===== src/rtl/pixel_deserializer_if.sv =====
// Serial pixel link input and reassembled-pixel valid/ready output bundle.
interface pixel_deserializer_if #(
  parameter int PIXEL_WIDTH = 24
);
  logic                   serial_data;
  logic                   serial_valid;
  logic                   sync;
  logic [PIXEL_WIDTH-1:0] pixel_data;
  logic                   pixel_valid;
  logic                   pixel_ready;

  modport master (
    output serial_data, serial_valid, sync, pixel_ready,
    input  pixel_data, pixel_valid
  );

  modport slave (
    input  serial_data, serial_valid, sync, pixel_ready,
    output pixel_data, pixel_valid
  );
endinterface


===== src/rtl/pixel_deserializer.sv =====
// Serial pixel link receiver: sync-aligned MSB-first word assembly feeding a
// small output FIFO with a valid/ready handshake.
//
// state | meaning
// HUNT  | waiting for a sync-qualified bit; all other bits ignored
// SHIFT | aligned; assembling words, realigning on unexpected sync
module pixel_deserializer #(
  parameter int PIXEL_WIDTH = 24,
  parameter int FIFO_DEPTH  = 4
) (
  input  logic                        clk,
  input  logic                        rst_n,
  pixel_deserializer_if.slave         bus,
  input  logic                        clear_status,
  output logic                        locked,
  output logic [$clog2(FIFO_DEPTH):0] fifo_level,
  output logic                        overflow,
  output logic [7:0]                  sync_err_count
);

  localparam int SHIFT_W = PIXEL_WIDTH - 1;
  localparam int CNT_W   = $clog2(PIXEL_WIDTH);
  localparam int PTR_W   = $clog2(FIFO_DEPTH);
  localparam int LVL_W   = PTR_W + 1;
  localparam logic [CNT_W-1:0] LAST_BIT = CNT_W'(PIXEL_WIDTH - 1);
  localparam logic [LVL_W-1:0] FULL_LVL = LVL_W'(FIFO_DEPTH);

  typedef enum logic {HUNT, SHIFT} state_t;

  state_t               state_q, state_nxt;
  logic [CNT_W-1:0]     cnt_q, cnt_nxt;
  logic [SHIFT_W-1:0]   shift_q, shift_nxt;
  logic [PIXEL_WIDTH-1:0] word;
  logic                 push;
  logic                 realign;

  logic [PIXEL_WIDTH-1:0] mem [FIFO_DEPTH];
  logic [PTR_W-1:0]     wr_ptr_q, rd_ptr_q;
  logic [LVL_W-1:0]     level_q;
  logic [PIXEL_WIDTH-1:0] last_q;
  logic                 pop, full, wr_en, ovf_evt;

  always_ff @(posedge clk or negedge rst_n) begin
    if (!rst_n) begin
      state_q <= HUNT;
      cnt_q   <= '0;
      shift_q <= '0;
    end else begin
      state_q <= state_nxt;
      cnt_q   <= cnt_nxt;
      shift_q <= shift_nxt;
    end
  end

  // Only the low W-1 bits need storing; the arriving bit completes the word.
  always_comb begin
    state_nxt = state_q;
    cnt_nxt   = cnt_q;
    shift_nxt = shift_q;
    push      = 1'b0;
    realign   = 1'b0;
    word      = {shift_q, bus.serial_data};
    if (bus.serial_valid) begin
      case (state_q)
        HUNT: begin
          if (bus.sync) begin
            state_nxt = SHIFT;
            shift_nxt = SHIFT_W'(bus.serial_data);
            cnt_nxt   = CNT_W'(1);
          end
        end
        SHIFT: begin
          if (bus.sync && (cnt_q != '0)) begin
            realign   = 1'b1;
            shift_nxt = SHIFT_W'(bus.serial_data);
            cnt_nxt   = CNT_W'(1);
          end else begin
            shift_nxt = word[SHIFT_W-1:0];
            if (cnt_q == LAST_BIT) begin
              push    = 1'b1;
              cnt_nxt = '0;
            end else begin
              cnt_nxt = cnt_q + 1'b1;
            end
          end
        end
        default: state_nxt = HUNT;
      endcase
    end
  end

  assign locked = (state_q == SHIFT);

  assign bus.pixel_valid = (level_q != '0);
  assign pop     = bus.pixel_valid && bus.pixel_ready;
  assign full    = (level_q == FULL_LVL);
  assign wr_en   = push && (!full || pop);
  assign ovf_evt = push && full && !pop;

  always_ff @(posedge clk) begin
    if (wr_en) mem[wr_ptr_q] <= word;
  end

  // last_q keeps the most recently popped word visible while the FIFO is empty.
  always_ff @(posedge clk or negedge rst_n) begin
    if (!rst_n) begin
      wr_ptr_q <= '0;
      rd_ptr_q <= '0;
      level_q  <= '0;
      last_q   <= '0;
    end else begin
      if (wr_en) wr_ptr_q <= wr_ptr_q + 1'b1;
      if (pop) begin
        rd_ptr_q <= rd_ptr_q + 1'b1;
        last_q   <= mem[rd_ptr_q];
      end
      case ({wr_en, pop})
        2'b10:   level_q <= level_q + 1'b1;
        2'b01:   level_q <= level_q - 1'b1;
        default: level_q <= level_q;
      endcase
    end
  end

  assign bus.pixel_data = bus.pixel_valid ? mem[rd_ptr_q] : last_q;
  assign fifo_level     = level_q;

  always_ff @(posedge clk or negedge rst_n) begin
    if (!rst_n) begin
      overflow       <= 1'b0;
      sync_err_count <= '0;
    end else begin
      if (ovf_evt)           overflow <= 1'b1;
      else if (clear_status) overflow <= 1'b0;

      if (realign) begin
        if (sync_err_count != 8'hFF) sync_err_count <= sync_err_count + 1'b1;
      end else if (clear_status) begin
        sync_err_count <= '0;
      end
    end
  end

endmodule


===== src/flat_wrapper.sv =====
// flat-port wrapper written by rule: the top's interface ports become plain ports
module pixel_deserializer_flat 
#(
  parameter int PIXEL_WIDTH = 24,
  parameter int FIFO_DEPTH  = 4
)
  (clk, rst_n, clear_status, locked, fifo_level, overflow, sync_err_count, bus_serial_data, bus_serial_valid, bus_sync, bus_pixel_ready, bus_pixel_data, bus_pixel_valid);
  pixel_deserializer_if #(.PIXEL_WIDTH(PIXEL_WIDTH)) bus_i ();
  input  logic clk;
  input  logic rst_n;
  input  logic clear_status;
  output logic locked;
  output logic [$clog2(FIFO_DEPTH):0] fifo_level;
  output logic overflow;
  output logic [7:0] sync_err_count;
  input wire logic [$bits(bus_i.serial_data)-1:0] bus_serial_data;
  input wire logic [$bits(bus_i.serial_valid)-1:0] bus_serial_valid;
  input wire logic [$bits(bus_i.sync)-1:0] bus_sync;
  input wire logic [$bits(bus_i.pixel_ready)-1:0] bus_pixel_ready;
  output wire logic [$bits(bus_i.pixel_data)-1:0] bus_pixel_data;
  output wire logic [$bits(bus_i.pixel_valid)-1:0] bus_pixel_valid;
  assign bus_i.serial_data = bus_serial_data;
  assign bus_i.serial_valid = bus_serial_valid;
  assign bus_i.sync = bus_sync;
  assign bus_i.pixel_ready = bus_pixel_ready;
  assign bus_pixel_data = bus_i.pixel_data;
  assign bus_pixel_valid = bus_i.pixel_valid;
  pixel_deserializer #(.PIXEL_WIDTH(PIXEL_WIDTH), .FIFO_DEPTH(FIFO_DEPTH)) u_core (.clk(clk), .rst_n(rst_n), .bus(bus_i), .clear_status(clear_status), .locked(locked), .fifo_level(fifo_level), .overflow(overflow), .sync_err_count(sync_err_count));
endmodule

===== config.mk =====
export PLATFORM = asap7
export DESIGN_NAME = pixel_deserializer_flat
export DESIGN_NICKNAME = d
export VERILOG_FILES = /design/src/rtl/pixel_deserializer_if.sv /design/src/rtl/pixel_deserializer.sv /design/src/flat_wrapper.sv
export SDC_FILE = /design/constraint.sdc
export NUM_CORES = 1
export LEC_CHECK = 0
export BUFFER_PORTS_ARGS = -buffer_cell BUFx2_ASAP7_75t_R
export CORE_UTILIZATION = 50
export CORNER = TC
export DETAILED_ROUTE_END_ITERATION = 6
export GPL_ROUTABILITY_DRIVEN = 0
export PLACE_DENSITY = 0.69
export SKIP_CTS_REPAIR_TIMING = 1
export SYNTH_ARGS = -nofsm -noshare
export SYNTH_HDL_FRONTEND = slang
export SYNTH_SLANG_ARGS = --single-unit

===== constraint.sdc =====
# times in ps, capacitances in fF
create_clock -name clk -period 410 [get_ports clk]
set_clock_uncertainty 5 [all_clocks]
set_input_delay 82 -clock clk [delete_from_list [all_inputs] [get_ports clk]]
set_output_delay 82 -clock clk [all_outputs]
set_load 1 [all_outputs]

==> impl_results.html, run 1 <==
<table>
<tr><th>Metric</th><th>Value</th></tr>
<tr><th colspan="2">Worst setup path</th></tr>
<tr><td>Logic depth of the worst path, buffers included</td><td>7</td></tr>
<tr><td>Worst setup path class</td><td>flop to primary output</td></tr>
<tr><td>Series of cell instances along the critical path</td><td>BUFx6f -&gt; BUFx6f -&gt; NAND2x1 -&gt; OA211x2 -&gt; AO21x1 -&gt; OA21x2 -&gt; BUFx2</td></tr>
<tr><td>Largest delay share family, worst path</td><td>compound AO/OA/AOI/OAI gates</td></tr>
<tr><td>Capturing element type of the critical path</td><td>primary output</td></tr>
<tr><td>Category of the worst setup path launch point</td><td>flop</td></tr>
<tr><td>Buf/Inv on CP</td><td>3</td></tr>
<tr><td>Beginning of the critical path</td><td>u_core.rd_ptr_q[1]</td></tr>
<tr><td>R2r worst-path depth</td><td>5</td></tr>
<tr><td>Crit path required time</td><td>323 ps</td></tr>
<tr><td>Crit-path max cell delay</td><td>60 ps</td></tr>
<tr><td>CP most frequent cell</td><td>BUFx6f</td></tr>
<tr><td>Reg2reg start</td><td>u_core.cnt_q[3]</td></tr>
<tr><td>Critical Path AT</td><td>326 ps</td></tr>
<tr><td>Cell with the biggest individual delay on the critical path</td><td>DFFASRHQNx1</td></tr>
<tr><td>Maximum fanout count along the critical path</td><td>14</td></tr>
<tr><th colspan="2">Global routing</th></tr>
<tr><td>Vias in the first global route</td><td>6506</td></tr>
<tr><td>Wire length of the first global-routing pass</td><td>3.29 mm</td></tr>
<tr><td>Global route overflow</td><td>0</td></tr>
<tr><td>Pin count of the biggest net entering global routing</td><td>70</td></tr>
<tr><td>All-Layer GR Usage</td><td>8.45%</td></tr>
<tr><th colspan="2">Floorplanning</th></tr>
<tr><td>Total Die Area</td><td>303 µm²</td></tr>
<tr><td>Vertical die dimension</td><td>17.4 µm</td></tr>
<tr><td>Horizontal die dimension</td><td>17.4 µm</td></tr>
<tr><td>Floorplan core area</td><td>232 µm²</td></tr>
<tr><td>Row count</td><td>56</td></tr>
<tr><td>Boundary pin count</td><td>45</td></tr>
<tr><td>Initial Util</td><td>51.2%</td></tr>
<tr><th colspan="2">Power and ir drop</th></tr>
<tr><td>Combinational group share of total power</td><td>40.9%</td></tr>
<tr><td>Static Leak</td><td>115 nW</td></tr>
<tr><td>Sequential Power Share</td><td>34.6%</td></tr>
<tr><td>Clk network pwr share</td><td>24.5%</td></tr>
<tr><td>Cell internal power dissipation</td><td>0.00106 W</td></tr>
<tr><td>Switching share of total power</td><td>34.8%</td></tr>
<tr><td>Switch Pwr</td><td>0.000565 W</td></tr>
<tr><td>Tot Pwr</td><td>0.00162 W</td></tr>
<tr><td>Cell Pwr Density</td><td>12400 mW/mm²</td></tr>
<tr><td>Worst IR Drop VDD</td><td>4.57 mV</td></tr>
<tr><th colspan="2">Detailed routing</th></tr>
<tr><td>Final ANT Viol Nets</td><td>0</td></tr>
<tr><td>Violation count after the first detailed-route iteration</td><td>112</td></tr>
<tr><td>Routed wirelength normalized by instance count</td><td>1.93 µm</td></tr>
<tr><td>Routed Wire Length</td><td>2.05 mm</td></tr>
<tr><td>M2 wire length</td><td>896 µm</td></tr>
<tr><td>Drt via density</td><td>6.90</td></tr>
<tr><td>Detailed-route via count</td><td>7311</td></tr>
<tr><td>Routed M3 length</td><td>991 µm</td></tr>
<tr><td>Number of iterations in the first detailed-routing pass</td><td>3</td></tr>
<tr><td>Routed length on M4</td><td>117 µm</td></tr>
<tr><td>Remaining DRCs</td><td>0</td></tr>
<tr><th colspan="2">CTS</th></tr>
<tr><td>H-tree lvl count</td><td>4</td></tr>
<tr><td>Clock transition at the registers of the reported paths</td><td>18 ps</td></tr>
<tr><td>Largest buffer count on any clock path</td><td>2</td></tr>
<tr><td>Clock tree from TritonCTS</td><td>done</td></tr>
<tr><td>Insertion delay of the later-clocked pin in the worst-skew pair</td><td>85 ps</td></tr>
<tr><td>Root buffer cell</td><td>BUFx4</td></tr>
<tr><td>Num Clock Sinks</td><td>165</td></tr>
<tr><td>Number of CTS-inserted buffers</td><td>17</td></tr>
<tr><th colspan="2">Synth</th></tr>
<tr><td>Post-synthesis register bit count</td><td>165</td></tr>
<tr><td>Flip-flop cell with the highest count after synthesis</td><td>DFFHQNx1</td></tr>
<tr><td>Synthesized cell area</td><td>119 µm²</td></tr>
<tr><td>Seq/Total Area, Yosys</td><td>45.6%</td></tr>
<tr><td>Share of Yosys cell area claimed by the top area cell type</td><td>23.6%</td></tr>
<tr><td>Count of cell types in the netlist</td><td>34</td></tr>
<tr><td>Warnings, synthesis</td><td>1</td></tr>
<tr><td>Share of async-settable or async-resettable flops after synthesis</td><td>41.8%</td></tr>
<tr><td>Cell type contributing the most total cell area after synthesis</td><td>DFFHQNx1</td></tr>
<tr><td>Leading cell type by number of instances after synthesis</td><td>DFFHQNx1</td></tr>
<tr><td>List of most frequent post-synthesis cells</td><td>DFFHQNx1, AOI21x1, NAND2x1, AND2x2</td></tr>
<tr><td>Synthesized instance count</td><td>851</td></tr>
<tr><td>Synth top area cells</td><td>DFFHQNx1, DFFASRHQNx1, AOI21x1</td></tr>
<tr><td>Mean instance size in the synthesized netlist</td><td>0.140 µm²</td></tr>
<tr><th colspan="2">STA</th></tr>
<tr><td>Final count of pins violating max slew</td><td>0</td></tr>
<tr><td>Final Hold Vio Count</td><td>0</td></tr>
<tr><td>Post-route setup slack</td><td>-2.70 ps</td></tr>
<tr><td>Final sum of negative setup slack</td><td>-13.3 ps</td></tr>
<tr><td>Final Cycle Share</td><td>101%</td></tr>
<tr><td>RSZ-0062 raised after global routing</td><td>yes</td></tr>
<tr><td>Tightest slew margin relative to the limit</td><td>47.2%</td></tr>
<tr><td>Number of failing setup endpoints in the final timing report</td><td>8</td></tr>
<tr><td>Maximum operating frequency</td><td>2420 MHz</td></tr>
<tr><td>Final hold slack</td><td>10.7 ps</td></tr>
<tr><td>Pin slew with the least headroom to its limit</td><td>169 ps</td></tr>
<tr><td>Minimum period implied by the final worst setup slack</td><td>413 ps</td></tr>
<tr><th colspan="2">Hold path</th></tr>
<tr><td>Min-delay worst type</td><td>input port to asynchronous set/reset pin</td></tr>
<tr><th colspan="2">Layout</th></tr>
<tr><td>Fillcell total</td><td>1269</td></tr>
<tr><td>Share of post-route cells with drive strength above 1</td><td>33.0%</td></tr>
<tr><td>Number of diodes added for antenna fixing</td><td>0</td></tr>
<tr><td>Synthesis-to-layout area growth</td><td>10.2%</td></tr>
<tr><td>Final design instance area without fill</td><td>131 µm²</td></tr>
<tr><td>Nets</td><td>942</td></tr>
<tr><td>Layout Utilization</td><td>56.4%</td></tr>
<tr><th colspan="2">Outcome</th></tr>
<tr><td>Run status</td><td>finished with violations</td></tr>
<tr><td>Violations in the final reports</td><td>setup timing</td></tr>
<tr><th colspan="2">Placed design</th></tr>
<tr><td>Buffers on Ports</td><td>44</td></tr>
<tr><td>Cell area after placement</td><td>125 µm²</td></tr>
<tr><td>Post-detailed-placement half-perimeter wirelength</td><td>1.33 mm</td></tr>
<tr><th colspan="2">Run</th></tr>
<tr><td>Max-cap viol count</td><td>0</td></tr>
</table>
final timing paths:
| path | to | slack [ps] |
|---|---|---|
| setup / recovery | bus_pixel_data[11] | -3 |
| hold / removal | u_core.shift_q[18] | 11 |
| setup reg to reg | u_core.mem[2][12] | 44 |
| hold reg to reg | u_core.overflow | 51 |
| max in group asynchronous | u_core.last_q[3] | 326 |
| min in group clk | u_core.locked | 15 |
stage by stage:
step,setup slack [ps],cells
floorplan,93.4,919
global placement,53.0,1021
detailed placement,48.9,1021
CTS,-36.6,1053
global route,-13.3,1060
finish,-2.70,1060
kinds of logic (layout without fill, tap and decap cells):
kind of cell              after synthesis  in the layout  share of synthesized area (%)
AOI/OAI and AO/OA                     265            265                           24.4
and+or+nand+nor                       264            264                           20.9
DFF                                   165            165                           45.6
buffers and inverters                 148            177                           7.96
xor gates and xnor gates                8              8                           1.08
other                                   1             69                         0.0368
final cells by class:
cell class	count	area (µm²)	share of cell area, %
multi-input combinational	537	55.2	42.1
tie	69	3.02	2.31
sequential	165	54.2	41.4
clock buffer	17	3.37	2.57
inverter	71	3.15	2.41
clock inverter	15	1.94	1.48
tap	112	3.27	2.50
timing repair buffer	74	6.82	5.21
routing by layer:
layer  share of wire, %  global-route usage, %
M4                  5.7                   2.03
M3                   48                   16.4
M2                   44                   20.9
M5                  2.0                   2.07
M7                    0                      0
M6                    0                      0
layout by cell type, fill, tap and decap left out, types with 3 or more instances in the layout:
cell type	n
BUFx2	44
AND2x4	16
AND3x1	7
BUFx10	17
NAND2x1	85
DFFHQNx1	96
AO21x1	53
OR4x1	5
DFFASRHQNx1	69
TIEHIx1	69
XNOR2x2	7
INVx1	68
BUFx6f	12
OA211x2	28
OA21x2	53
INVx3	5
OAI22x1	10
AO21x2	3
INVx6	6
BUFx3	16
OR5x1	4
INVx2	3
AOI21x1	92
OR3x1	22
OR2x2	7
OAI21x1	23
AND2x2	81
NOR2x1	29
power groups by stage:
stage | registers, W | logic (W) | clock network, W
after floorplan | 0.000564 | 0.000523 | 0
after global placement | 0.000583 | 0.000636 | 0
after detailed placement | 0.000584 | 0.000638 | 0
after CTS | 0.000571 | 0.000639 | 0.000402
after global routing | 0.000565 | 0.000699 | 0.000417
final | 0.000562 | 0.000663 | 0.000398
state kept, by name (all words and copies together), names as in the netlist:
| name | count |
|---|---|
| u_core.shift_q | 23 |
| u_core.rd_ptr_q | 2 |
| u_core.overflow | 1 |
| u_core.sync_err_count | 8 |
| u_core.mem | 96 |
| u_core.wr_ptr_q | 2 |
| u_core.fifo_level | 3 |
| u_core.cnt_q | 5 |
| u_core.last_q | 24 |
| u_core.locked | 1 |
(Power assumes the default switching activity.)
==> inputs of run 2 (changes only) <==
CELL_PAD_IN_SITES_DETAIL_PLACEMENT = 1   (was unset)
CELL_PAD_IN_SITES_GLOBAL_PLACEMENT = 1   (was unset)
PLACE_DENSITY = unset   (was 0.69)
PLACE_DENSITY_LB_ADDON = 0.1   (was unset)
==> run 2 against run 1 <==
The flow still finishes with violations (setup timing). Utilization increased by 0.49 points. Die area unchanged. Sequential power about the same. Clock power increased by 15%. Hold slack got worse by 3.6 ps. Critical path depth unchanged. Global-route usage increased by 0.85 points. Register-to-register slack improved by 10 ps. Fmax decreased by 0.23%. Flip-flop and latch count unchanged. Final cell count increased by 0.19%. Critical path type unchanged. Critical endpoint is now bus_pixel_data[16]. Highest routed layer unchanged.
==> impl_results.html, run 2 (same netlist as run 1, synthesis figures left out) <==
<table>
<tr><th>Metric</th><th>Value</th></tr>
<tr><th colspan="2">Outcome</th></tr>
<tr><td>Run status</td><td>finished with violations</td></tr>
<tr><td>Violations in the final reports</td><td>setup timing</td></tr>
<tr><th colspan="2">Detailed routing</th></tr>
<tr><td>Violation count after the first detailed-route iteration</td><td>136</td></tr>
<tr><td>Number of iterations in the first detailed-routing pass</td><td>3</td></tr>
<tr><td>Final ANT Viol Nets</td><td>0</td></tr>
<tr><td>Remaining DRCs</td><td>0</td></tr>
<tr><td>Routed Wire Length</td><td>2.39 mm</td></tr>
<tr><td>Drt via density</td><td>7.15</td></tr>
<tr><td>Routed wirelength normalized by instance count</td><td>2.25 µm</td></tr>
<tr><td>Detailed-route via count</td><td>7592</td></tr>
<tr><th colspan="2">Power and ir drop</th></tr>
<tr><td>Switching share of total power</td><td>33.1%</td></tr>
<tr><td>Combinational group share of total power</td><td>40.5%</td></tr>
<tr><td>Switch Pwr</td><td>0.000567 W</td></tr>
<tr><td>Static Leak</td><td>118 nW</td></tr>
<tr><td>Cell internal power dissipation</td><td>0.00115 W</td></tr>
<tr><td>Sequential Power Share</td><td>32.8%</td></tr>
<tr><td>Clk network pwr share</td><td>26.7%</td></tr>
<tr><td>Cell Pwr Density</td><td>13000 mW/mm²</td></tr>
<tr><td>Worst IR Drop VDD</td><td>4.66 mV</td></tr>
<tr><th colspan="2">STA</th></tr>
<tr><td>Final Hold Vio Count</td><td>0</td></tr>
<tr><td>RSZ-0062 raised after global routing</td><td>yes</td></tr>
<tr><td>Minimum period implied by the final worst setup slack</td><td>414 ps</td></tr>
<tr><td>Post-route setup slack</td><td>-3.67 ps</td></tr>
<tr><td>Maximum operating frequency</td><td>2420 MHz</td></tr>
<tr><td>Final Cycle Share</td><td>101%</td></tr>
<tr><td>Pin slew with the least headroom to its limit</td><td>134 ps</td></tr>
<tr><td>Tightest slew margin relative to the limit</td><td>58.0%</td></tr>
<tr><td>Number of failing setup endpoints in the final timing report</td><td>11</td></tr>
<tr><td>Final count of pins violating max slew</td><td>0</td></tr>
<tr><th colspan="2">Global routing</th></tr>
<tr><td>Pin count of the biggest net entering global routing</td><td>57</td></tr>
<tr><td>Vias in the first global route</td><td>7217</td></tr>
<tr><td>All-Layer GR Usage</td><td>9.31%</td></tr>
<tr><td>Global route overflow</td><td>0</td></tr>
<tr><td>Wire length of the first global-routing pass</td><td>3.63 mm</td></tr>
<tr><th colspan="2">Floorplanning</th></tr>
<tr><td>Vertical die dimension</td><td>17.4 µm</td></tr>
<tr><td>Initial Util</td><td>51.2%</td></tr>
<tr><td>Floorplan core area</td><td>232 µm²</td></tr>
<tr><td>Boundary pin count</td><td>45</td></tr>
<tr><td>Total Die Area</td><td>303 µm²</td></tr>
<tr><td>Horizontal die dimension</td><td>17.4 µm</td></tr>
<tr><td>Row count</td><td>56</td></tr>
<tr><th colspan="2">Worst setup path</th></tr>
<tr><td>Category of the worst setup path launch point</td><td>flop</td></tr>
<tr><td>Crit path required time</td><td>323 ps</td></tr>
<tr><td>Series of cell instances along the critical path</td><td>BUFx6f -&gt; BUFx12f -&gt; NAND2x1 -&gt; OA211x2 -&gt; AO21x1 -&gt; OA21x2 -&gt; BUFx2</td></tr>
<tr><td>R2r worst-path depth</td><td>6</td></tr>
<tr><td>Maximum fanout count along the critical path</td><td>11</td></tr>
<tr><td>Worst setup path class</td><td>flop to primary output</td></tr>
<tr><td>Capturing element type of the critical path</td><td>primary output</td></tr>
<tr><td>Cell with the biggest individual delay on the critical path</td><td>DFFASRHQNx1</td></tr>
<tr><td>Buf/Inv on CP</td><td>3</td></tr>
<tr><td>Critical Path AT</td><td>327 ps</td></tr>
<tr><td>Crit-path max cell delay</td><td>60 ps</td></tr>
<tr><td>FF-to-FF setup slack</td><td>54 ps</td></tr>
<tr><td>Largest delay share family, worst path</td><td>compound AO/OA/AOI/OAI gates</td></tr>
<tr><td>Reg-to-reg critical path endpoint</td><td>u_core.mem[2][2]</td></tr>
<tr><td>Reg2reg start</td><td>u_core.cnt_q[3]</td></tr>
<tr><th colspan="2">Placed design</th></tr>
<tr><td>Cell area after placement</td><td>124 µm²</td></tr>
<tr><td>Buffers on Ports</td><td>44</td></tr>
<tr><td>Placed instance count</td><td>1017</td></tr>
<tr><td>Post-detailed-placement half-perimeter wirelength</td><td>1.53 mm</td></tr>
<tr><th colspan="2">Layout</th></tr>
<tr><td>Nets</td><td>944</td></tr>
<tr><td>Post-Layout Cell Count</td><td>1062</td></tr>
<tr><td>Final design instance area without fill</td><td>132 µm²</td></tr>
<tr><td>Max reg flops</td><td>96</td></tr>
<tr><td>Share of post-route cells with drive strength above 1</td><td>33.7%</td></tr>
<tr><td>Number of diodes added for antenna fixing</td><td>0</td></tr>
<tr><td>Most common library cell in the layout ignoring fill and taps</td><td>DFFHQNx1</td></tr>
<tr><td>Leading cell types in the layout, fill and taps excluded</td><td>DFFHQNx1, AOI21x1, NAND2x1, AND2x2</td></tr>
<tr><td>Largest Register</td><td>u_core.mem</td></tr>
<tr><td>Largest registers in the final layout</td><td>u_core.mem x96, u_core.last_q x24, u_core.shift_q x23</td></tr>
<tr><td>Synthesis-to-layout area growth</td><td>11.2%</td></tr>
<tr><td>Layout Utilization</td><td>56.9%</td></tr>
<tr><th colspan="2">Run</th></tr>
<tr><td>Max-cap viol count</td><td>0</td></tr>
<tr><th colspan="2">Hold path</th></tr>
<tr><td>Min-delay worst type</td><td>input port to asynchronous set/reset pin</td></tr>
<tr><th colspan="2">CTS</th></tr>
<tr><td>Root buffer cell</td><td>BUFx4</td></tr>
<tr><td>Num Clock Sinks</td><td>165</td></tr>
<tr><td>Number of CTS-inserted buffers</td><td>17</td></tr>
<tr><td>Largest buffer count on any clock path</td><td>2</td></tr>
<tr><td>Clock tree from TritonCTS</td><td>done</td></tr>
<tr><td>Clock transition at the registers of the reported paths</td><td>16 ps</td></tr>
<tr><td>Insertion delay of the later-clocked pin in the worst-skew pair</td><td>85 ps</td></tr>
<tr><td>H-tree lvl count</td><td>4</td></tr>
</table>
## run 2: cell count changes in the layout (fill, tap and decap cells not counted), moves of 3 or more
| cell | before | now |
|---|---|---|
| BUFx3 | 16 | 21 |
| BUFx4f | 0 | 4 |
| BUFx6f | 12 | 7 |
| INVx3 | 5 | 2 |
| INVx6 | 6 | 2 |
## run 2: how the worst max path moves through the flow
stage	from	to	slack (ps)	cells after the start
3_5_place_dp	u_core.cnt_q[3]	u_core.mem[2][4]	61	6
4_1_cts	u_core.rd_ptr_q[1]	bus_pixel_data[6]	-17	6
5_1_grt	u_core.rd_ptr_q[1]	bus_pixel_data[16]	-15	7
3_3_place_gp	u_core.cnt_q[3]	u_core.mem[1][14]	68	6
2_1_floorplan	u_core.rd_ptr_q[1]	bus_pixel_data[14]	93	6
6_report	u_core.rd_ptr_q[1]	bus_pixel_data[16]	-4	7
## run 2: layout make-up
cell class | instances | area [µm²]
fill | 1573 | 99.9
multi-input combinational | 537 | 55.3
sequential | 165 | 54.2
tie | 69 | 3.02
clock inverter | 6 | 0.569
timing repair buffer | 76 | 7.26
inverter | 71 | 3.15
clock buffer | 26 | 5.28
tap | 112 | 3.27
## run 2: worst register-to-register path, delay by kind of cell (launching register included)
kind            cells  stage delay, ps
compound gates      1              13
buf+inv             2              57
flops               1              77
simple gates        3             187
## run 2: metal layers
layer	vias up	track usage, %	wire length (µm)
M7	-	0	0
M4	26	2.13	176
M3	306	19.3	1200
M1	2889	-	-
M5	0	1.55	23
M6	0	0	0
M2	4371	22.3	989
## run 2: power by group through the flow
stage | logic (W) | registers [W] | clock network (W)
after floorplan | 0.000523 | 0.000564 | 0
after global placement | 0.000620 | 0.000577 | 0
after detailed placement | 0.000627 | 0.000580 | 0
after CTS | 0.000629 | 0.000568 | 0.000463
after global routing | 0.000729 | 0.000566 | 0.000477
final | 0.000695 | 0.000563 | 0.000458
## run 2: per-stage QoR
step	TNS (ps)	total power (W)	setup slack [ps]	hold WS, ps
finish	-22.1	0.00172	-3.67	7.02
global route	-255	0.00177	-14.9	4.67
CTS	-354	0.00166	-17.5	2.89
detailed placement	0	0.00121	61.2	55.0
global placement	0	0.00120	68.2	52.6
floorplan	0	0.00109	93.4	49.7
